File: src/rtl/spi_slave_responder.sv
// spi_slave_responder: SPI slave, oversampled on CLK, answering an AVR SPI master.
// A one-word transmit holding buffer feeds the tx shift register. Received words
// are presented on rx_data with a single-cycle rx_valid strobe.
module spi_slave_responder #(
  parameter int               WIDTH      = 8,
  parameter bit               CPOL       = 1'b0,
  parameter bit               CPHA       = 1'b0,
  parameter logic [WIDTH-1:0] DEFAULT_TX = 8'hFF
) (
  input  logic             CLK,
  input  logic             nRST,
  input  logic             SCK,
  input  logic             nCS,
  input  logic             MOSI,
  output logic             MISO,
  output logic             MISO_OE,
  input  logic [WIDTH-1:0] tx_data,
  input  logic             tx_valid,
  output logic             tx_ready,
  output logic [WIDTH-1:0] rx_data,
  output logic             rx_valid,
  output logic             tx_underrun,
  output logic             busy
);

  localparam int CW = $clog2(WIDTH + 1);

  typedef enum logic {IDLE, ACTIVE} state_t;

  state_t           state, state_nxt;
  logic             sck_p0, sck_p1, sck_p2;
  logic             ncs_p0, ncs_p1, ncs_p2;
  logic             mosi_p0, mosi_p1;
  logic [WIDTH-1:0] hold_data, tx_shift, rx_shift;
  logic             hold_full, reload;
  logic [CW-1:0]    bit_cnt;

  logic lead, trail, sample_edge, shift_edge, ncs_fall, ncs_rise;
  logic run, start, do_sample, word_done, load, do_shift, wr;

  // Pin synchronisers: p0/p1 are the two metastability flops, p2 is the edge-detect register
  always_ff @(posedge CLK or negedge nRST) begin
    if (!nRST) begin
      sck_p0  <= 1'b0;
      sck_p1  <= 1'b0;
      sck_p2  <= 1'b0;
      ncs_p0  <= 1'b0;
      ncs_p1  <= 1'b0;
      ncs_p2  <= 1'b0;
      mosi_p0 <= 1'b0;
      mosi_p1 <= 1'b0;
    end else begin
      sck_p0  <= SCK;
      sck_p1  <= sck_p0;
      sck_p2  <= sck_p1;
      ncs_p0  <= nCS;
      ncs_p1  <= ncs_p0;
      ncs_p2  <= ncs_p1;
      mosi_p0 <= MOSI;
      mosi_p1 <= mosi_p0;
    end
  end

  // ---- edge detection (stage p1 vs p2) ----
  // Synchronisers clear to 0, so after reset a low nCS is never seen as a fall:
  // the master has to raise and lower it again before a frame starts.
  assign lead        = (sck_p2 == CPOL) && (sck_p1 != CPOL);
  assign trail       = (sck_p2 != CPOL) && (sck_p1 == CPOL);
  assign sample_edge = CPHA ? trail : lead;
  assign shift_edge  = CPHA ? lead : trail;
  assign ncs_fall    = ncs_p2 && !ncs_p1;
  assign ncs_rise    = !ncs_p2 && ncs_p1;

  // nCS rise beats any SCK edge in the same cycle
  assign run       = (state == ACTIVE) && !ncs_rise;
  assign start     = (state == IDLE) && ncs_fall;
  assign do_sample = run && sample_edge;
  assign word_done = do_sample && (bit_cnt == CW'(WIDTH - 1));
  assign load      = CPHA ? (run && shift_edge && (bit_cnt == '0))
                          : (start || (run && shift_edge && reload));
  assign do_shift  = run && shift_edge && !load;
  assign wr        = tx_valid && !hold_full;

  // Frame state register
  always_ff @(posedge CLK or negedge nRST) begin
    if (!nRST) state <= IDLE;
    else       state <= state_nxt;
  end

  // Frame opens on synced nCS fall and closes on synced nCS rise
  always_comb begin
    state_nxt = state;
    case (state)
      IDLE:    if (ncs_fall) state_nxt = ACTIVE;
      ACTIVE:  if (ncs_rise) state_nxt = IDLE;
      default: state_nxt = IDLE;
    endcase
  end

  // Holding buffer, shift registers, bit counter and user-side strobes
  always_ff @(posedge CLK or negedge nRST) begin
    if (!nRST) begin
      hold_data   <= '0;
      hold_full   <= 1'b0;
      tx_shift    <= '0;
      rx_shift    <= '0;
      rx_data     <= '0;
      rx_valid    <= 1'b0;
      tx_underrun <= 1'b0;
      bit_cnt     <= '0;
      reload      <= 1'b0;
    end else begin
      // a load always takes the buffer content from before this cycle's write
      if (load && hold_full) hold_full <= 1'b0;
      if (wr) begin
        hold_data <= tx_data;
        hold_full <= 1'b1;
      end

      if ((state == ACTIVE) && ncs_rise) tx_shift <= '0;
      else if (load)                     tx_shift <= hold_full ? hold_data : DEFAULT_TX;
      else if (do_shift)                 tx_shift <= {tx_shift[WIDTH-2:0], 1'b0};

      tx_underrun <= load && !hold_full;
      rx_valid    <= word_done;

      if (do_sample) rx_shift <= {rx_shift[WIDTH-2:0], mosi_p1};
      if (word_done) rx_data  <= {rx_shift[WIDTH-2:0], mosi_p1};

      if (!run)           bit_cnt <= '0;
      else if (word_done) bit_cnt <= '0;
      else if (do_sample) bit_cnt <= bit_cnt + CW'(1);

      // in CPHA=0 the next word is loaded on the shift edge after a completed word
      if (!run)             reload <= 1'b0;
      else if (word_done)   reload <= 1'b1;
      else if (shift_edge)  reload <= 1'b0;
    end
  end

  assign MISO     = tx_shift[WIDTH-1];
  assign MISO_OE  = (state == ACTIVE);
  assign busy     = (state == ACTIVE);
  assign tx_ready = !hold_full;

endmodule

File: config.mk
export PLATFORM = asap7
export DESIGN_NAME = spi_slave_responder
export DESIGN_NICKNAME = d
export VERILOG_FILES = /design/src/rtl/spi_slave_responder.sv
export SDC_FILE = /design/constraint.sdc
export NUM_CORES = 1
export LEC_CHECK = 0
export ABC_AREA = 1
export BUFFER_PORTS_ARGS = -buffer_cell BUFx2_ASAP7_75t_R
export CAP_MARGIN = 20
export CORE_MARGIN = 1
export CORE_UTILIZATION = 52
export CORNER = WC
export CTS_CLUSTER_DIAMETER = 20
export DETAILED_ROUTE_END_ITERATION = 10
export PLACE_DENSITY = 0.76
export SYNTH_ARGS = -nofsm -noshare
export SYNTH_HDL_FRONTEND = slang
export SYNTH_SLANG_ARGS = --single-unit
File: constraint.sdc
# times in ps, capacitances in fF
create_clock -name CLK -period 365 [get_ports CLK]
set_input_delay 18.25 -clock CLK [delete_from_list [all_inputs] [get_ports CLK]]
set_output_delay 18.25 -clock CLK [all_outputs]
set_load 1 [all_outputs]
==> results.txt <==
----------------------------------------------------
[Setup path]
  Data arrival at the endpoint of the critical path ... about 420 ps
  Startpoint Class ... flop
  CP Capture Type ... flop
  Maximum fanout along the worst path ... 4
  CP required ... between 400 and 500 ps
  Critical Setup Path Class ... flop to flop

[Synthesis]
  Warning count from the yosys run ... 1
  Compound-cell area share of the yosys netlist ... between 15 and 20%
  Post-synthesis instance area ... ~32 um2
  Number of distinct library cells after synthesis ... 22
  Number of synthesized register bits ... between 40 and 50
  Synthesized-area fraction occupied by xor and xnor cells ... 0.500%
  Dominant combinational cell family by area after synthesis ... simple AND/OR/NAND/NOR gates
  Number of standard cells after synthesis ... 208
  Syn avg cell area ... 0.154 um2
  Share of flip-flops with an asynchronous set or reset ... 100%
  Synthesized-area fraction occupied by adder cells ... 0%
  Most frequently used flop master after synthesis ... DFFASRHQNx1_ASAP7_75t_R
  Simple-gate share of the synthesized area ... 19.2%
  Portion of the post-synthesis area used by sequential elements ... approximately 57%

[Place]
  Setup WS pre-CTS ... -0.790 ps
  Routability-driven placement congestion ratio ... between 0.5 and 0.6
  Cell area reported after detailed placement ... 38.3 um2
  Detailed placement HPWL ... between 300 and 400 um
  Port bufs ... 27

[Floorplan]
  Effective utilization at floorplan ... between 50% and 60%
  Total Die Area ... roughly 97 um2
  Cell Rows ... 28
  Die Span Y ... ~9.9 um
  Area inside the core boundary ... ~59 um2
  Number of placed I/O pins ... 28
  Chip Width ... between 9 and 10 um

[Cells and area]
  Layout net count ... between 300 and 400
  Share of layout cells above drive strength 1 ... 33.8%
  Fraction of the core area covered by cells at the end of the flow ... 72.7%
  P&R area growth vs syn ... 33.4%
  Antenna Diode Count ... 0
  Design area ... roughly 43 um2
  Final-layout fill cell count ... between 300 and 400

[Global route]
  M2 routing resource usage after global routing ... between 15 and 20%
  M4 global-route usage ... under 10%
  Global-route wire length before repair ... roughly 870 um
  Pin count of the biggest net entering global routing ... 31
  Number of global-route vias before repair ... around 2000
  Overall track demand over capacity in global routing ... between 6 and 7%
  M3 usage ... between 10 and 15%
  Layer with the highest usage ... M2
  Residual overflow from global routing ... 0

[Timing]
  Layout Skew ... about 8.5 ps
  RSZ-0062 raised after global routing ... true
  Maximum clock frequency ... 2.75 GHz
  Worst Tran Pin Value ... between 100 and 150 ps
  Fraction of the cycle the final worst path needs ... ~100%
  Minimum setup slack in the final design ... 1.58 ps
  Number of slew-limit violations in the final report ... 0
  Final hold slack ... about 6 ps
  Final number of hold-violating endpoints ... 0
  Period minus WS final ... about 360 ps
  Final setup violating endpoints ... 0
  Worst slew margin ... just over 60%

[Detailed routing]
  DR DRC count ... 0
  Number of iterations in the first detailed-routing pass ... 3
  Average routed wire per standard cell ... 1.34 um
  Vias after detailed routing ... approximately 2100
  Remaining number of nets flagged by the antenna check after routing ... 0
  DRC violation total after the first TritonRoute iteration ... 20
  Post-DR vias/cell ... about 5.5
  Detailed Route WL ... about 520 um

[Clock tree]
  CTS buffer count ... 5
  TritonCTS clock tree ... built
  Clk Tree Root Cell ... BUFx2_ASAP7_75t_R
  Number of sinks driven by the clock tree ... 48
  Deepest clock path buffer count ... 2
  Clock latency of the later-clocked register in the worst-skew pair ... roughly 82 ps
  Clock input transition at the sequential cells of the worst setup and hold paths ... ~62 ps
  Number of H-tree levels ... 2

[Power]
  Leakage component of the power ... between 400 and 500 nW
  Worst voltage drop across the vdd grid ... between 0.002 and 0.0025 V
  Total power after layout ... 333 uW
  Power density over the cells ... about 7800 nW/um2

[Run]
  Max cap viols ... 0

[Worst hold path]
  Min-delay worst type ... input port to async pin

[Outcome]
  Outcome ... finished clean

----------------------------------------------------
worst max-delay path, cell delays in order (launching register included):
cell	delay (ps)
DFFASRHQNx1_ASAP7_75t_R	123
INVx4_ASAP7_75t_R	20
AOI21x1_ASAP7_75t_R	26
NAND2x2_ASAP7_75t_R	36
OAI21x1_ASAP7_75t_R	21
BUFx6f_ASAP7_75t_R	34
BUFx6f_ASAP7_75t_R	27
AND2x2_ASAP7_75t_R	30
OAI21x1_ASAP7_75t_R	17
what timing repair did:
item	4_1_cts	5_1_grt
pin swaps	2	12
gates resized for setup	0	19
cloned	1	0
setup buffers	0	8
hold endpoints to repair	29	1
endpoints found under the setup margin	8	18
hold buffers	30	1
Yosys cell counts (2+ instances only):
cell	number	share of area, %
BUFx2_ASAP7_75t_R	3	0.68
INVx1_ASAP7_75t_R	40	5.5
AO21x1_ASAP7_75t_R	17	4.6
OAI21x1_ASAP7_75t_R	28	10
NAND2x2_ASAP7_75t_R	2	0.91
NAND2x1_ASAP7_75t_R	10	2.7
OA21x2_ASAP7_75t_R	2	0.64
DFFASRHQNx1_ASAP7_75t_R	48	57
AND3x1_ASAP7_75t_R	5	1.4
NAND3x1_ASAP7_75t_R	7	3.5
AND2x2_ASAP7_75t_R	16	4.4
NOR2x1_ASAP7_75t_R	20	5.5
kinds of logic (layout without fill, tap and decap cells):
kind of cell	count (synthesis)	after routing
AO/OA/AOI/OAI	49	49
XOR/XNOR	1	1
buffers and inverters	46	124
flip-flops	48	48
other	1	48
AND/OR/NAND/NOR	63	64
through the flow:
| stage | TNS [ps] | std cells |
|---|---|---|
| after global placement | 0 | 343 |
| after global routing | -123 | 390 |
| after detailed placement | -0.790 | 343 |
| final | 0 | 390 |
| after floorplan | -299 | 255 |
| after CTS | 0 | 381 |
layout by cell type (no fill, tap or decap), types with 2 or more instances in the layout:
master,Yosys,routed
AO21x1_ASAP7_75t_R,17,17
AND2x4_ASAP7_75t_R,0,4
NAND2x2_ASAP7_75t_R,2,3
AND3x1_ASAP7_75t_R,5,4
NOR2x1_ASAP7_75t_R,20,19
NAND2x1_ASAP7_75t_R,10,9
NAND3x1_ASAP7_75t_R,7,7
BUFx12f_ASAP7_75t_R,0,2
BUFx6f_ASAP7_75t_R,1,4
INVx1_ASAP7_75t_R,40,38
OAI21x1_ASAP7_75t_R,28,28
DFFASRHQNx1_ASAP7_75t_R,48,48
BUFx3_ASAP7_75t_R,1,2
OA21x2_ASAP7_75t_R,2,2
AND2x2_ASAP7_75t_R,16,12
NOR2x2_ASAP7_75t_R,0,2
TIEHIx1_ASAP7_75t_R,1,48
INVx2_ASAP7_75t_R,0,2
BUFx2_ASAP7_75t_R,3,73
power by group:
part,internal [mW],switching (mW)
clock network,0.0221,0.0356
registers,0.135,0.0169
logic,0.0620,0.0610
layout make-up:
class                      count  area, um2  area share, %
tap                           56       1.63           3.82
inverter                      41       1.87           4.36
tie                           48       2.10           4.91
sequential                    48       18.2           42.6
timing repair buffer          76       6.28           14.7
clock buffer                   7      0.642           1.50
multi-input combinational    114       12.0           28.2
final timing paths:
check                       start           to  slack, ps  cells after the start
hold / removal               nRST  rx_shift[2]          6                      4
setup reg to reg           ncs_p1  tx_shift[1]          2                      8
min in group CLK              SCK       sck_p0          6                      4
setup / recovery           ncs_p1  tx_shift[1]          2                      8
hold reg to reg            sck_p0       sck_p1         62                      1
max in group asynchronous    nRST      MISO_OE        312                      4
layer usage:
layer | vias up | routed length (um)
M1 | 843 | -
M2 | 1163 | 190
M3 | 105 | 266
M4 | 21 | 46
M5 | 0 | 18
M6 | 0 | 0
M7 | - | 0
registers in the layout, indices dropped and copies added (netlist names), 4 cells and up:
name       flops
rx_data        8
rx_shift       7
tx_shift       8
hold_data      8
bit_cnt        4
Power figures use the tool's default switching activity.
